`config.mk`:
```
export PLATFORM = asap7
export DESIGN_NAME = line_fill_buffer
export DESIGN_NICKNAME = d
export VERILOG_FILES = /design/src/rtl/line_fill_buffer_pkg.sv /design/src/rtl/line_fill_buffer.sv
export SDC_FILE = /design/constraint.sdc
export NUM_CORES = 1
export LEC_CHECK = 0
export ABC_AREA = 1
export BUFFER_PORTS_ARGS = -buffer_cell BUFx4_ASAP7_75t_R
export CORE_ASPECT_RATIO = 1.2
export CORE_MARGIN = 1
export CORE_UTILIZATION = 50
export CORNER = BC
export DETAILED_ROUTE_END_ITERATION = 16
export PLACE_DENSITY = 0.9
export SYNTH_ARGS = -nofsm -noshare
export SYNTH_HDL_FRONTEND = slang
export SYNTH_SLANG_ARGS = --single-unit
```
`constraint.sdc`:
```
# times in ps, capacitances in fF
create_clock -name clk -period 229 [get_ports clk]
set_clock_uncertainty 15 [all_clocks]
set_input_delay 0 -clock clk [delete_from_list [all_inputs] [get_ports clk]]
set_output_delay 0 -clock clk [all_outputs]
set_load 2 [all_outputs]
```
`src/rtl/line_fill_buffer_pkg.sv`:
```
// line_fill_buffer_pkg: shared cache line geometry, fill-state encoding and word-slot helper.
package line_fill_buffer_pkg;
    localparam int WORDS  = 16;
    localparam int WORD_W = 32;
    localparam int ADDR_W = 32;
    localparam int LINE_W = WORDS * WORD_W;
    localparam int OFF_W  = $clog2(LINE_W / 8);
    typedef enum logic [1:0] {IDLE, REQ, FILL, HOLD} fill_state_t;
    // Word k of a line starts at bit k*w, the layout shared with the replacer and data array.
    function automatic int slot_lo(input int k, input int w = WORD_W);
        return k * w;
    endfunction
endpackage

```
`src/rtl/line_fill_buffer.sv`:
```
// line_fill_buffer: issues one block read per miss, gathers WORDS beats into a line and
// hands the registered line downstream over valid/ready.
module line_fill_buffer
    import line_fill_buffer_pkg::*;
#(
    parameter int WORDS  = line_fill_buffer_pkg::WORDS,
    parameter int WORD_W = line_fill_buffer_pkg::WORD_W,
    parameter int ADDR_W = line_fill_buffer_pkg::ADDR_W
) (
    input  logic                      clk,
    input  logic                      rst,
    input  logic                      fill_start,
    input  logic [ADDR_W-1:0]         fill_addr,
    output logic                      busy,
    output logic                      mem_req_valid,
    input  logic                      mem_req_ready,
    output logic [ADDR_W-1:0]         mem_req_addr,
    input  logic                      mem_rvalid,
    output logic                      mem_rready,
    input  logic [WORD_W-1:0]         mem_rdata,
    output logic                      line_valid,
    input  logic                      line_ready,
    output logic [WORDS*WORD_W-1:0]   line_out
);
    localparam int LINE_W = WORDS * WORD_W;
    localparam int CNT_W  = $clog2(WORDS);

    fill_state_t       state, state_nxt;
    logic [CNT_W-1:0]  beat_cnt;
    logic [ADDR_W-1:0] addr_q;
    logic [LINE_W-1:0] line_q;

    always_ff @(posedge clk) begin
        if (rst) begin
            state    <= IDLE;
            beat_cnt <= '0;
            addr_q   <= '0;
            line_q   <= '0;
        end else begin
            state <= state_nxt;
            if (state == IDLE && fill_start)
                addr_q <= fill_addr & ~ADDR_W'(LINE_W / 8 - 1);
            if (state == REQ && mem_req_ready)
                beat_cnt <= '0;
            // The last beat wraps beat_cnt back to zero on its own.
            if (state == FILL && mem_rvalid) begin
                line_q[slot_lo(int'(beat_cnt), WORD_W) +: WORD_W] <= mem_rdata;
                beat_cnt <= beat_cnt + 1'b1;
            end
        end
    end

    always_comb begin
        state_nxt = state;
        case (state)
            IDLE:    state_nxt = fill_start ? REQ : IDLE;
            REQ:     state_nxt = mem_req_ready ? FILL : REQ;
            FILL:    state_nxt = (mem_rvalid && beat_cnt == CNT_W'(WORDS - 1)) ? HOLD : FILL;
            HOLD:    state_nxt = line_ready ? IDLE : HOLD;
            default: state_nxt = IDLE;
        endcase
    end

    assign busy          = state != IDLE;
    assign mem_req_valid = state == REQ;
    assign mem_req_addr  = addr_q;
    assign mem_rready    = state == FILL;
    assign line_valid    = state == HOLD;
    assign line_out      = line_q;
endmodule

```
`asap7_excerpts/config.mk`:
```
# From asap7/config.mk (excerpt)
# The design's config.mk overrides what is set with ?=.
export DONT_USE_CELLS          = *x1p*_ASAP7* *xp*_ASAP7*
export DONT_USE_CELLS          += SDF* ICG*
export IO_PLACER_H             ?= M4
export IO_PLACER_V             ?= M5
export MIN_ROUTING_LAYER       ?= M2
export MIN_CLK_ROUTING_LAYER   ?= M4
export MAX_ROUTING_LAYER       ?= M7
```
`asap7_excerpts/tech.lef`:
```
# From asap7/lef/asap7_tech_1x_201209.lef (excerpt)
LAYER M2
  TYPE ROUTING ;
  DIRECTION HORIZONTAL ;
  WIDTH 0.018 ;
  PITCH 0.045 0.036 ;
END M2
LAYER M3
  TYPE ROUTING ;
  DIRECTION VERTICAL ;
  PITCH 0.036 ;
  WIDTH 0.018 ;
END M3
LAYER M4
  TYPE ROUTING ;
  DIRECTION HORIZONTAL ;
  PITCH 0.048 ;
  WIDTH 0.024 ;
END M4
LAYER M5
  TYPE ROUTING ;
  DIRECTION VERTICAL ;
  PITCH 0.048 ;
  WIDTH 0.024 ;
END M5
LAYER M6
  TYPE ROUTING ;
  DIRECTION HORIZONTAL ;
  PITCH 0.064 ;
  WIDTH 0.032 ;
END M6
LAYER M7
  TYPE ROUTING ;
  DIRECTION VERTICAL ;
  PITCH 0.064 ;
  WIDTH 0.032 ;
  TYPE ROUTING ;
  DIRECTION VERTICAL ;
END M7
# From asap7/lef/asap7sc7p5t_28_R_1x_220121a.lef (excerpt)
SITE asap7sc7p5t
  CLASS CORE ;
  SIZE 0.054 BY 0.270 ;
END asap7sc7p5t
```
`asap7_excerpts/setRC.tcl`:
```
# From asap7/setRC.tcl (excerpt)
# kohm/um and fF/um, for estimates until the routed wires are extracted.
set_layer_rc -layer M2 -resistance 4.62311E-02 -capacitance 1.84542E-01
set_layer_rc -layer M3 -resistance 3.63251E-02 -capacitance 1.53955E-01
set_layer_rc -layer M4 -resistance 2.03083E-02 -capacitance 1.89434E-01
set_layer_rc -layer M5 -resistance 1.93005E-02 -capacitance 1.71593E-01
set_layer_rc -layer M6 -resistance 1.18619E-02 -capacitance 1.76146E-01
set_layer_rc -layer M7 -resistance 1.25311E-02 -capacitance 1.47030E-01
set_wire_rc -signal -resistance 3.23151E-02 -capacitance 1.73323E-01
set_wire_rc -clock -resistance 5.13971E-02 -capacitance 1.44549E-01
```
`asap7_excerpts/cells.lib`:
```
/* An excerpt, not the whole library; the values are those that the flow read. It holds, for a
   selection of cell families, the type with the most total area after synthesis of run 1. Some
   cells of the worst setup path after layout of run 1 are included. Some of that path's arcs have
   their delay table, in full. Further tables are examples, with their first few index points only.
   Units and nominal conditions, the same in each file, are given once. Other cells, attributes and
   tables are omitted. */
/* asap7/lib/NLDM/asap7sc7p5t_AO_RVT_FF_nldm_211120.lib.gz */
library (asap7sc7p5t_AO_RVT_FF_nldm_211120) {
  delay_model : table_lookup;
  capacitive_load_unit (1,ff);
  leakage_power_unit : "1pW";
  time_unit : "1ps";
  voltage_unit : "1V";
  input_threshold_pct_fall : 50;
  input_threshold_pct_rise : 50;
  nom_temperature : 0;
  nom_voltage : 0.77;
  output_threshold_pct_fall : 50;
  output_threshold_pct_rise : 50;
  slew_lower_threshold_pct_fall : 10;
  slew_lower_threshold_pct_rise : 10;
  slew_upper_threshold_pct_fall : 90;
  slew_upper_threshold_pct_rise : 90;
  operating_conditions (PVT_0P77V_0C) {
    process : 1;
    temperature : 0;
    voltage : 0.77;
  }
  lu_table_template (delay_template_7x7_x1) {
    variable_1 : input_net_transition;
    variable_2 : total_output_net_capacitance;
  }
  cell (AO21x1_ASAP7_75t_R) {
    area : 0.08748;
    pin (Y) {
      direction : output;
      function : "(A1 * A2) + (B)";
      timing () {
        related_pin : "A1";
        timing_sense : positive_unate;
        timing_type : combinational;
        cell_fall (delay_template_7x7_x1) {
          index_1 ("5, 10, 20, 40, 80, 160, 320");
          index_2 ("0.72, 1.44, 2.88, 5.76, 11.52, 23.04, 46.08");
          values ( \
            "14.2571, 16.4411, 20.2241, 27.1479, 40.5492, 67.1766, 120.356", \
            "15.7496, 17.9323, 21.7202, 28.649, 42.0583, 68.6894, 121.87", \
            "18.6259, 20.8265, 24.6215, 31.5558, 44.9752, 71.6158, 124.8", \
            "22.8343, 25.0844, 28.9883, 36.0342, 49.4996, 76.1285, 129.303", \
            "28.8652, 31.261, 35.103, 42.2648, 55.7363, 82.5066, 135.692", \
            "37.7409, 40.306, 44.4185, 51.5643, 65.0574, 91.8543, 145.171", \
            "51.3679, 54.197, 58.655, 65.942, 79.5256, 106.239, 159.547" \
          );
        }
      }
    }
    pin (A1) {
      direction : input;
      capacitance : 0.620008;
    }
    pin (A2) {
      direction : input;
      capacitance : 0.634173;
    }
    pin (B) {
      direction : input;
      capacitance : 0.634463;
    }
  }
  cell (AOI21x1_ASAP7_75t_R) {
    area : 0.11664;
    leakage_power () {
      value : 80.7926;
    }
    pin (Y) {
      direction : output;
      function : "(!A1 * !B) + (!A2 * !B)";
    }
    pin (A1) {
      direction : input;
      capacitance : 1.23979;
    }
    pin (A2) {
      direction : input;
      capacitance : 1.08977;
    }
    pin (B) {
      direction : input;
      capacitance : 1.24162;
    }
  }
}
/* asap7/lib/NLDM/asap7sc7p5t_INVBUF_RVT_FF_nldm_220122.lib.gz */
library (asap7sc7p5t_INVBUF_RVT_FF_nldm_211120) {
  cell (INVx1_ASAP7_75t_R) {
    area : 0.04374;
    leakage_power () {
      value : 32.6162;
    }
    pin (Y) {
      direction : output;
      function : "!A";
    }
    pin (A) {
      direction : input;
      capacitance : 0.683716;
    }
  }
}
/* asap7/lib/NLDM/asap7sc7p5t_OA_RVT_FF_nldm_211120.lib.gz */
library (asap7sc7p5t_OA_RVT_FF_nldm_211120) {
  cell (OA21x2_ASAP7_75t_R) {
    area : 0.10206;
    leakage_power () {
      value : 118.393;
    }
    pin (Y) {
      direction : output;
      function : "(A1 * B) + (A2 * B)";
    }
    pin (A1) {
      direction : input;
      capacitance : 0.618357;
    }
    pin (A2) {
      direction : input;
      capacitance : 0.64849;
    }
    pin (B) {
      direction : input;
      capacitance : 0.636321;
    }
  }
}
/* asap7/lib/NLDM/asap7sc7p5t_SIMPLE_RVT_FF_nldm_211120.lib.gz */
library (asap7sc7p5t_SIMPLE_RVT_FF_nldm_250407) {
  lu_table_template (delay_template_7x7) {
    variable_1 : input_net_transition;
    variable_2 : total_output_net_capacitance;
  }
  cell (AND2x2_ASAP7_75t_R) {
    area : 0.08748;
    pin (Y) {
      direction : output;
      function : "(A * B)";
      timing () {
        related_pin : "A";
        timing_sense : positive_unate;
        timing_type : combinational;
        cell_fall (delay_template_7x7) {
          index_1 ("5, 10, 20, 40, 80, 160, 320");
          index_2 ("1.44, 2.88, 5.76, 11.52, 23.04, 46.08, 92.16");
          values ( \
            "14.7889, 17.0451, 20.8803, 27.86, 41.3652, 68.1907, 121.715", \
            "16.4898, 18.7461, 22.5859, 29.5735, 43.0813, 69.8785, 123.438", \
            "19.8157, 22.0731, 25.917, 32.9184, 46.4411, 73.2667, 126.787", \
            "25.0816, 27.4386, 31.3662, 38.4146, 51.9648, 78.7589, 132.277", \
            "32.54, 35.0937, 39.1746, 46.3279, 59.9448, 86.7175, 140.217", \
            "43.3031, 46.1448, 50.5439, 57.8752, 71.442, 98.2539, 151.8", \
            "59.4116, 62.6412, 67.507, 75.2738, 89.032, 115.719, 169.205" \
          );
        }
      }
    }
    pin (A) {
      direction : input;
      capacitance : 0.565527;
    }
    pin (B) {
      direction : input;
      capacitance : 0.577011;
    }
  }
  cell (NAND2x1_ASAP7_75t_R) {
    area : 0.08748;
    cell_leakage_power : 73.0228;
    leakage_power () {
      value : 73.0228;
    }
    pin (Y) {
      direction : output;
      function : "(!A) + (!B)";
    }
    pin (A) {
      direction : input;
      capacitance : 1.07898;
    }
    pin (B) {
      direction : input;
      capacitance : 1.08055;
    }
  }
  cell (NAND2x2_ASAP7_75t_R) {
    area : 0.1458;
    pin (Y) {
      direction : output;
      function : "(!A) + (!B)";
      timing () {
        related_pin : "B";
        timing_sense : negative_unate;
        timing_type : combinational;
        cell_rise (delay_template_7x7) {
          index_1 ("5, 10, 20, 40, 80, 160, 320");
          index_2 ("1.44, 2.88, 5.76, 11.52, 23.04, 46.08, 92.16");
          values ( \
            "6.34255, 8.44249, 12.4331, 20.1678, 35.4578, 65.9191, 126.773", \
            "7.92297, 10.0419, 14.0515, 21.8378, 37.182, 67.673, 128.519", \
            "10.1703, 12.9648, 17.418, 25.23, 40.6147, 71.1516, 132.055", \
            "13.4707, 17.103, 22.9483, 32.1045, 47.5638, 78.1597, 139.102", \
            "18.4065, 23.1983, 30.8732, 42.9056, 61.3501, 92.3147, 153.208", \
            "26.0384, 32.2279, 42.4121, 58.3301, 82.613, 119.963, 181.664", \
            "38.362, 46.5426, 59.8287, 80.7345, 113.105, 162.384, 237.035" \
          );
        }
      }
    }
    pin (A) {
      direction : input;
      capacitance : 2.09909;
    }
    pin (B) {
      direction : input;
      capacitance : 2.22176;
    }
  }
}
/* asap7/lib/NLDM/asap7sc7p5t_SEQ_RVT_FF_nldm_220123.lib */
library (asap7sc7p5t_SEQ_RVT_FF_nldm_220123) {
  power_lut_template (passive_power_template_7x1) {
    variable_1 : input_transition_time;
  }
  cell (DFFHQNx1_ASAP7_75t_R) {
    area : 0.2916;
    leakage_power () {
      value : 150.698;
    }
    pin (QN) {
      direction : output;
      function : "IQN";
    }
    pin (CLK) {
      direction : input;
      capacitance : 0.52201;
      internal_power () {
        when : "(!D * !QN)";
        fall_power (passive_power_template_7x1) {
          index_1 ("5, 10");
          values ( \
            "0.729938, 0.724046" \
          );
        }
      }
    }
    pin (D) {
      direction : input;
      capacitance : 0.62135;
    }
    ff (IQN,IQNN) {
      clocked_on : "CLK";
      next_state : "!D";
    }
  }
}
```
* After elaboration in Yosys (flattened, before gate mapping)
Index checks and enable logic that the tools add are counted.
Cells by class: add/subtract/negate cells 2, multiply operators 0, divide/modulo/power cells 0, $lt $le $gt $ge 0, equality and inequality tests 4, shift-type cells 2, muxes and demuxes 8, bitwise operators 0, reductions and logical operators 7
Operators with widths (number):
- bitwise mux 512 bit | 1
- variable shift 32 x 33 -> 512 bit (first input constant) | 1
- variable part select 32 x 33 -> 512 bit | 1
- negation 9 -> 33 bit | 1
- two-way mux 4 bit | 2
- case mux 2 bit (4 select lines) | 1
- adder 4 x 1 -> 4 bit (second input constant) | 1
- equality test 2 bit (second input constant) | 2
- equality test 4 bit (second input constant) | 1
- logical AND 1 bit | 4
- two-way mux 2 bit | 2
- nonzero test 2 bit | 2
- equality test 2 x 1 -> 1 bit (second input constant) | 1
- logical NOT 2 bit | 1
- two-way mux 1 bit | 2
Storage, ports and cells: register bits 544, bits in latches 0, RAM bits 0, bits in read-only memories 0, input port bits 70, output and inout bits 548, logic and storage cells 27, memories 0

* Logic depth before layout (Yosys ltp)
Gate-level depths: netlist of run 1.
depth after elaboration 4, gate-level depth with buffers 10, mapped depth without buffers 8

* Worst setup path before layout of run 1
No wires, ideal clock.
path kind reg2reg, start point register state[0], end point register line_q[437] (netlist: line_out[437]), setup time 15.1 ps, arrival 216.6 ps, data required time 198.9 ps, setup slack -17.7 ps, cell stages (with the launch flop) 11, buffers on the path 2, period minus slack after synthesis 246.7 ps, path through DFFHQNx1 > INVx2 > NOR2x2 > NAND2x2 > NOR2x1 > INVx2 > NOR2x1 > BUFx3 > BUFx3 > NOR2x1 > OA21x2
Between the ends: word-level cells in the longest chain between the ends 2
RTL lines:
- start, declared | line line_fill_buffer.sv:28 | fill_state_t state, state_nxt;
- start signal, assigned | line line_fill_buffer.sv:40 | state <= state_nxt;
- equality test 2 bit
- via mem_rready | line line_fill_buffer.sv:19 | output logic mem_rready,
- logical AND 1 bit | line line_fill_buffer.sv:46 | if (state == FILL && mem_rvalid) begin
- end signal, assigned by index | line line_fill_buffer.sv:47 | line_q[slot_lo(int'(beat_cnt), WORD_W) +: WORD_W] <= mem_rdata;
- end, declared | line line_fill_buffer.sv:31 | logic [LINE_W-1:0] line_q;
The timed path passes the listed nets, and every way through them passes these cells. A chain may end at the register's enable or synchronous reset.

* Worst setup path after layout of run 1
start point register beat_cnt[0], end point register line_q[107] (netlist: line_out[107])
Between the ends: word-level cells in the longest chain between the ends 3, elaborated cells between the ends (all ways) 4, classes of those cells 1 x add/sub; 2 x shift; 1 x mux
RTL lines:
- start, declared | line line_fill_buffer.sv:29 | logic [CNT_W-1:0] beat_cnt;
- start signal, assigned | line line_fill_buffer.sv:48 | beat_cnt <= beat_cnt + 1'b1;
- negation 9 -> 33 bit (*) | line line_fill_buffer.sv:47
- variable part select 32 x 33 -> 512 bit or variable shift 32 x 33 -> 512 bit (tied branches) | line line_fill_buffer.sv:47
- bitwise mux 512 bit (*) | line line_fill_buffer.sv:47
Mark *: on every way between the ends. The rest lies on a longest branch, timed or not.

* The excerpt's cells in the synthesized netlist of run 1
Cells by type:
- DFFHQNx1 | number 544, area 158.630 um2
- AOI21x1 | number 317, area 36.975 um2
- INVx1 | number 610, area 26.681 um2
- AO21x1 | number 262, area 22.920 um2
- NAND2x1 | number 229, area 20.033 um2
- OA21x2 | number 180, area 18.371 um2
- AND2x2 | number 56, area 4.899 um2
- NAND2x2 | number 10, area 1.458 um2
- types not in the excerpt (24) | number 777, area 72.594 um2
- total | number 2985, area 362.561 um2

* Worst setup path after layout of run 1, arc by arc
Extracted parasitics: loads include the wires, and delays are computed at the effective capacitance, not at the whole load.
Launch: path kind reg2reg, clock arrival at the launching flip-flop 76.0 ps
Arcs:
- DFFHQNx2 | pins CLK->QN, edge in and out rise->fall, input wire delay 0.0 ps, slew at the input 17.7 ps, fanout 5, load capacitance 5.99 fF, arc delay 54.4 ps
- AND2x2 | pins A->Y, edge in and out fall->fall, input wire delay 0.4 ps, slew at the input 29.7 ps, fanout 2, load capacitance 3.30 fF, arc delay 25.0 ps
- NAND2x2 | pins B->Y, edge in and out fall->rise, input wire delay 0.5 ps, slew at the input 12.7 ps, fanout 2, load capacitance 3.65 fF, arc delay 11.9 ps
- NAND2x2 | pins B->Y, edge in and out rise->fall, input wire delay 0.1 ps, slew at the input 16.9 ps, fanout 3, load capacitance 4.07 fF, arc delay 10.9 ps
- BUFx3 | pins A->Y, edge in and out fall->fall, input wire delay 0.3 ps, slew at the input 16.3 ps, fanout 1, load capacitance 0.75 fF, arc delay 15.0 ps
- INVx1 | pins A->Y, edge in and out fall->rise, input wire delay 0.0 ps, slew at the input 5.0 ps, fanout 2, load capacitance 2.90 fF, arc delay 10.9 ps
- NAND2x1 | pins B->Y, edge in and out rise->fall, input wire delay 0.2 ps, slew at the input 19.4 ps, fanout 2, load capacitance 2.76 fF, arc delay 13.1 ps
- BUFx10 | pins A->Y, edge in and out fall->fall, input wire delay 0.5 ps, slew at the input 18.0 ps, fanout 32, load capacitance 29.00 fF, arc delay 21.6 ps
- AO21x1 | pins A1->Y, edge in and out fall->fall, input wire delay 13.0 ps, slew at the input 46.0 ps, fanout 1, load capacitance 1.49 fF, arc delay 26.1 ps
- AOI21x1 | pins B->Y, edge in and out fall->rise, input wire delay 0.2 ps, slew at the input 12.2 ps, fanout 1, load capacitance 0.70 fF, arc delay 9.5 ps
End of the path: arrival 289.7 ps, data required time 276.5 ps, setup slack -13.2 ps

==> impl_metrics.csv, run 1 <==
group,metric,value,unit
run_status,outcome,"complete, but fails checks",
run_status,failed_checks,"hold timing, setup timing",
sta,rsz0062_at_grt,"yes",
finish,finalNetCount,4111,
clock_network,clockBufferDepth,3,
sta,slew-limit-headroom,0.358,
clock_network,cts_made_buffers,27,
finish,multi_input_area,159,um2
yosys,synth_cells,2985,
floorplan,die_h,31.5,um
clock_network,clk_latency,76,ps
pwr,leakagePower,347,nW
worst_hold_path,min_to,"line_out[148]$_SDFFE_PP0P_",
worst_hold_path,hold_depth,6,
critical_path,regToRegSetupSlack,-13,ps
sta,fin_crit,242,ps
clock_network,tritoncts,"built",
drt,viasPerCell,7.47,
pwr,fin_total_pwr,7.04,mW
drt,firstDrtPassIters,5,
finish,drive_above_1_share,0.403,
place,place_ws,-8.36,ps
sta,hold_viol,1,
critical_path,criticalPathCategory,"register to register",
critical_path,reg2regPathDepth,9,
place,gp_congestion,0.591,
global_route,grt_pass1_vias,28500,
finish,final_cell_mix,"INVx1 (605), BUFx4 (605), DFFHQNx1 (541), BUFx2 (397), AOI21x1 (317)",
drt,num_vias,32000,
critical_path,rr_endpoint,"line_out[107]$_SDFFE_PP0P_",
pwr,p_switching,1.71,mW
critical_path,required,276,ps
yosys,yosys_warnings,1,
yosys,synth_flop_cell,"DFFHQNx1",
critical_path,cp-start-kind,"register",
floorplan,ios,618,
floorplan,dieArea,837,um2
worst_hold_path,hold_start,"rst",
place,dpl.hpwl,8320,um
critical_path,critical_path.max_fanout,32,
floorplan,core-area,715,um2
pwr,p_clk_frac,0.390,
sta,tightest_slew,205,ps
yosys,netlist_area,363,um2
critical_path,cp.arrival,290,ps
drt,routedWlPerCell,3.00,um
sta,finalCritPeriodShare,1.06,
yosys,synth_area_per_cell,0.121,um2
global_route,grt_pass1_wl,17800,um
drt,drt-initial-drc-count,647,
sta,setup_violations,232,
global_route,grt_max_degree,69,
clock_network,numClockSinks,544,
yosys,ys_types,32,
pwr,power_frac_comb,0.096,
yosys,synth.ff_latch_count,544,
clock_network,cts_max_level,1,
pwr,power_density,14500,nW/um2
worst_hold_path,hold_path.class,"input pin to register",
finish,fillers,2937,
floorplan,initial_core_util,0.507,
global_route,gr-total-overflow,0,
critical_path,endpoint_kind,"register",
yosys,synth_top_area_share,0.438,
pwr,p_int,5.33,mW
clock_network,clkSlewWorstSetupHoldPaths,18,ps
finish,n_antenna_cell,0,
run,drv_cap,0,
finish,area_delta_synth_final,34.0,%
yosys,yosys-top-cells-area,"DFFHQNx1 (44%), AOI21x1 (10%), INVx1 (7.4%)",
floorplan,num_rows,108,
drt,drcViolationCount,0,
floorplan,die_w,26.6,um
clock_network,clockRootBuffer,"BUFx8",
sta,timing.fmax,4130,MHz
sta,drv_slew,0,
finish,regArea,159,um2
pwr,seqPwrFrac,0.515,
yosys,ys_seq_area_frac,0.438,
pwr,switching_share,0.243,
critical_path,r2r-start,"beat_cnt[0]$_SDFFE_PP0P_",
drt,ant_nets,0,
finish,utilization,0.679,
global_route,track_usage,0.174,
sta,setup_ws,-13.2,ps
pwr,ir_worst_vdd,0.00696,V
place,numPortBuffers,605,
yosys,synthArstFlopShare,0,
drt,drt-total-wl,12800,um
sta,whs,-0.216,ps
yosys,synth.largest_area_cell,"DFFHQNx1",
==> power by group through the flow <==
| stage | Sequential (mW) | Clock [mW] | Combinational (mW) |
|---|---|---|---|
| floorplan | 3.75 | 0 | 0.308 |
| global placement | 3.75 | 0 | 0.489 |
| detailed placement | 3.75 | 0 | 0.491 |
| CTS | 3.63 | 2.71 | 0.645 |
| global route | 3.62 | 2.81 | 0.689 |
| finish | 3.62 | 2.74 | 0.675 |
==> kinds of logic (layout without fill, tap and decap cells) <==
group | after synthesis | count (layout) | share of synthesized area
compound gates | 873 | 873 | 0.254
buf+inv | 862 | 1932 | 0.127
simple gates | 704 | 705 | 0.180
flops | 544 | 544 | 0.438
other cells | 1 | 6 | 0.000121
xor+xnor | 1 | 1 | 0.000442
==> sequential cells by signal, summed over array words and instances, names as in the netlist <==
signal and flops:
line_out 512, beat_cnt 4, state 2, mem_req_addr 26
==> synth_stat cells (2+ instances only) <==
| cell type | number |
|---|---|
| NAND3x1 | 26 |
| INVx2 | 7 |
| AOI21x1 | 317 |
| OR4x1 | 15 |
| NAND2x2 | 10 |
| AND5x1 | 5 |
| BUFx3 | 34 |
| AO21x1 | 262 |
| OA21x2 | 180 |
| AND3x1 | 144 |
| DFFHQNx1 | 544 |
| OA211x2 | 33 |
| NAND2x1 | 229 |
| OR5x1 | 21 |
| AND4x1 | 8 |
| BUFx6f | 8 |
| INVx1 | 610 |
| NOR2x2 | 2 |
| AOI211x1 | 8 |
| OAI21x1 | 66 |
| AOI22x1 | 7 |
| NOR2x1 | 186 |
| BUFx2 | 199 |
| AND2x2 | 56 |
==> stage by stage <==
stage                     setup TNS, ps  area (um2)  cells
final                             -1034         486   4277
after CTS                         -79.1         478   4223
after global placement             -209         436   3781
after detailed placement           -857         436   3781
after global routing              -2106         486   4277
after floorplan                    -672         364   2990
==> layer usage <==
metal,wire (um),share of wire,global-route usage
M4,1890,0.15,0.0609
M7,6,0.00047,0.000728
M6,9,0.00070,0
M3,6320,0.49,0.365
M5,840,0.065,0.0676
M2,3780,0.29,0.354
==> worst max-delay path: stages, from the launching register on <==
cell and delay, ps:
DFFHQNx2 54, AND2x2 25, NAND2x2 12, NAND2x2 11, BUFx3 15, INVx1 11, NAND2x1 13, BUFx10 22
AO21x1 26, AOI21x1 10
==> worst max path at each step <==
stage	depth (start not counted)	end	start
6_report	9	line_out[107]$_SDFFE_PP0P_	beat_cnt[0]$_SDFFE_PP0P_
5_1_grt	9	line_out[103]$_SDFFE_PP0P_	state[0]$_SDFF_PP0_
4_1_cts	9	line_out[160]$_SDFFE_PP0P_	beat_cnt[0]$_SDFFE_PP0P_
3_5_place_dp	7	line_out[382]$_SDFFE_PP0P_	beat_cnt[0]$_SDFFE_PP0P_
3_3_place_gp	7	line_out[324]$_SDFFE_PP0P_	beat_cnt[0]$_SDFFE_PP0P_
2_1_floorplan	10	line_out[351]$_SDFFE_PP0P_	state[0]$_SDFF_PP0_
==> cell type report <==
| cell class | instances | share of cell area |
|---|---|---|
| multi-input cells | 1579 | 0.328 |
| flip-flops and latches | 544 | 0.327 |
| repair buffers | 1262 | 0.250 |
| inverters | 618 | 0.0563 |
| clock buffers | 41 | 0.0229 |
| well taps | 216 | 0.0130 |
| clock inverters | 8 | 0.00270 |
| tie cells | 6 | 0.000540 |
| repair inverters | 3 | 0.000450 |
==> what timing repair did <==
item	in CTS	in global routing
gates cloned	0	16
setup buffers	6	35
pin swaps	4	86
endpoints found under the hold margin	544	22
gates resized for setup	17	71
hold buffers	387	5
endpoints found under the setup margin	242	343
(Power assumes the default switching activity.)
==> inputs of run 2 (changes only) <==
PLACE_DENSITY = 0.78   (was 0.9)
==> impl_metrics.csv, run 2 (synthesized netlist as in run 1, its figures left out) <==
group,metric,value,unit
run_status,outcome,"complete, but fails checks",
run_status,failed_checks,"hold timing, setup timing",
sta,drv_slew,0,
critical_path,endpoint_kind,"register",
worst_hold_path,hold_path.class,"input pin to register",
sta,whs,-26.0,ps
finish,finalNetCount,4168,
drt,viasPerCell,7.20,
drt,ant_nets,0,
finish,largest_register_ffs,512,
place,gp_congestion,0.607,
clock_network,cts_max_level,1,
pwr,power_density,14500,nW/um2
drt,drcViolationCount,0,
place,dpl.hpwl,8240,um
floorplan,ios,618,
sta,hold_viol,14,
global_route,track_usage,0.167,
clock_network,numClockSinks,544,
place,numPortBuffers,605,
floorplan,num_rows,108,
drt,m3WireLength,5950,um
floorplan,initial_core_util,0.507,
clock_network,tritoncts,"built",
floorplan,core-area,715,um2
drt,routedWlPerCell,2.80,um
critical_path,criticalPathCategory,"register to register",
drt,num_vias,31200,
critical_path,critical_path.max_fanout,11,
clock_network,clockRootBuffer,"BUFx8",
sta,tightest_slew,204,ps
global_route,gr-total-overflow,0,
critical_path,required,282,ps
drt,drt-initial-drc-count,662,
global_route,grt_max_degree,54,
finish,n_antenna_cell,0,
critical_path,cp.arrival,290,ps
sta,fin_tns_setup,-293,ps
pwr,ir_worst_vdd,0.00806,V
sta,finalCritPeriodShare,1.04,
drt,drt-total-wl,12100,um
finish,final_cell_mix,"INVx1 (604), BUFx4 (604), DFFHQNx1 (541), BUFx2 (457), AOI21x1 (317)",
clock_network,cts_made_buffers,27,
sta,slew-limit-headroom,0.362,
sta,setup_violations,132,
clock_network,clockBufferDepth,3,
floorplan,dieArea,837,um2
sta,setup_ws,-8.18,ps
drt,wl_m2,3850,um
sta,fin_crit,237,ps
sta,timing.fmax,4220,MHz
run,drv_cap,0,
global_route,grt_pass1_wl,17200,um
finish,fillers,3495,
finish,drive_above_1_share,0.412,
floorplan,die_h,31.5,um
critical_path,cp-start-kind,"register",
finish,regArea,159,um2
finish,multi_input_area,159,um2
clock_network,clk_latency,79,ps
clock_network,clkSlewWorstSetupHoldPaths,18,ps
sta,rsz0062_at_grt,"yes",
drt,firstDrtPassIters,4,
floorplan,die_w,26.6,um
global_route,grt_pass1_vias,28100,
pwr,fin_total_pwr,7.09,mW
pwr,leakagePower,350,nW
finish,area_delta_synth_final,35.1,%
drt,m4_length,1720,um
-- run 2: cell types whose count changed in the layout (fill, tap and decap cells not counted), sizes merged --
| cell | previous run | this run |
|---|---|---|
| INV | 627 | 626 |
| BUF | 1303 | 1363 |
| NAND2 | 240 | 239 |
| CKINVDC | 2 | 1 |
-- run 2: per-layer routing --
| metal | track usage | share of wire |
|---|---|---|
| M2 | 0.359 | 0.32 |
| M3 | 0.348 | 0.49 |
| M4 | 0.0574 | 0.14 |
| M5 | 0.0492 | 0.049 |
| M6 | 0.000373 | 0.00017 |
| M7 | 0 | 0 |
-- run 2: worst paths after layout --
path | from | end | slack [ps] | cells after the start
worst max-delay path | state[0]$_SDFF_PP0_ | line_out[285]$_SDFFE_PP0P_ | -8 | 9
worst min-delay path | rst | line_out[128]$_SDFFE_PP0P_ | -26 | 6
worst max register to register | state[0]$_SDFF_PP0_ | line_out[285]$_SDFFE_PP0P_ | -8 | 9
worst min register to register | line_out[32]$_SDFFE_PP0P_ | line_out[32]$_SDFFE_PP0P_ | 21 | 1
-- run 2: where the power goes --
part | switching [mW] | internal (mW) | total [mW] | leakage, nW
sequential | 0.0104 | 3.61 | 3.62 | 89.8
combinational | 0.361 | 0.315 | 0.676 | 248
clock | 1.33 | 1.46 | 2.79 | 12.1
total | 1.70 | 5.39 | 7.09 | 350
-- run 2: timing repair --
item	in CTS	in global routing
gates cloned	3	8
endpoints found under the hold margin	544	81
setup endpoints to repair	135	381
pin swaps	4	51
setup buffers	5	21
resized for setup	15	70
hold buffers	448	8
-- run 2: worst max-delay path, cell delays in order, from the launching register on --
cell and delay [ps]:
DFFHQNx2 45, BUFx3 19, AND3x2 33, BUFx3 19, AND4x1 20, BUFx2 16
BUFx6f 17, NAND2x1 10, AOI21x1 8, BUFx2 16
-- run 2: final cells by class --
cell class | instances | share of cell area
tie cells | 6 | 0.000536
flip-flops and latches | 544 | 0.324
well taps | 216 | 0.0129
clock buffers | 42 | 0.0237
inverters | 618 | 0.0560
clock inverters | 7 | 0.00199
multi-input cells | 1578 | 0.325
repair buffers | 1321 | 0.255
repair inverters | 2 | 0.000417
-- run 2: metrics by stage --
stage	worst slack, ps	std cells	instance area [um2]	util	hold WS (ps)
after floorplan	-7.47	2990	364	-	-12.4
after detailed placement	-10.2	3794	438	0.612	7.55
after global routing	-11.7	4334	490	0.685	-25.3
final	-8.18	4334	490	0.685	-26.0
after CTS	-1.25	4299	484	0.677	-73.8
after global placement	-5.64	3794	438	0.612	7.45
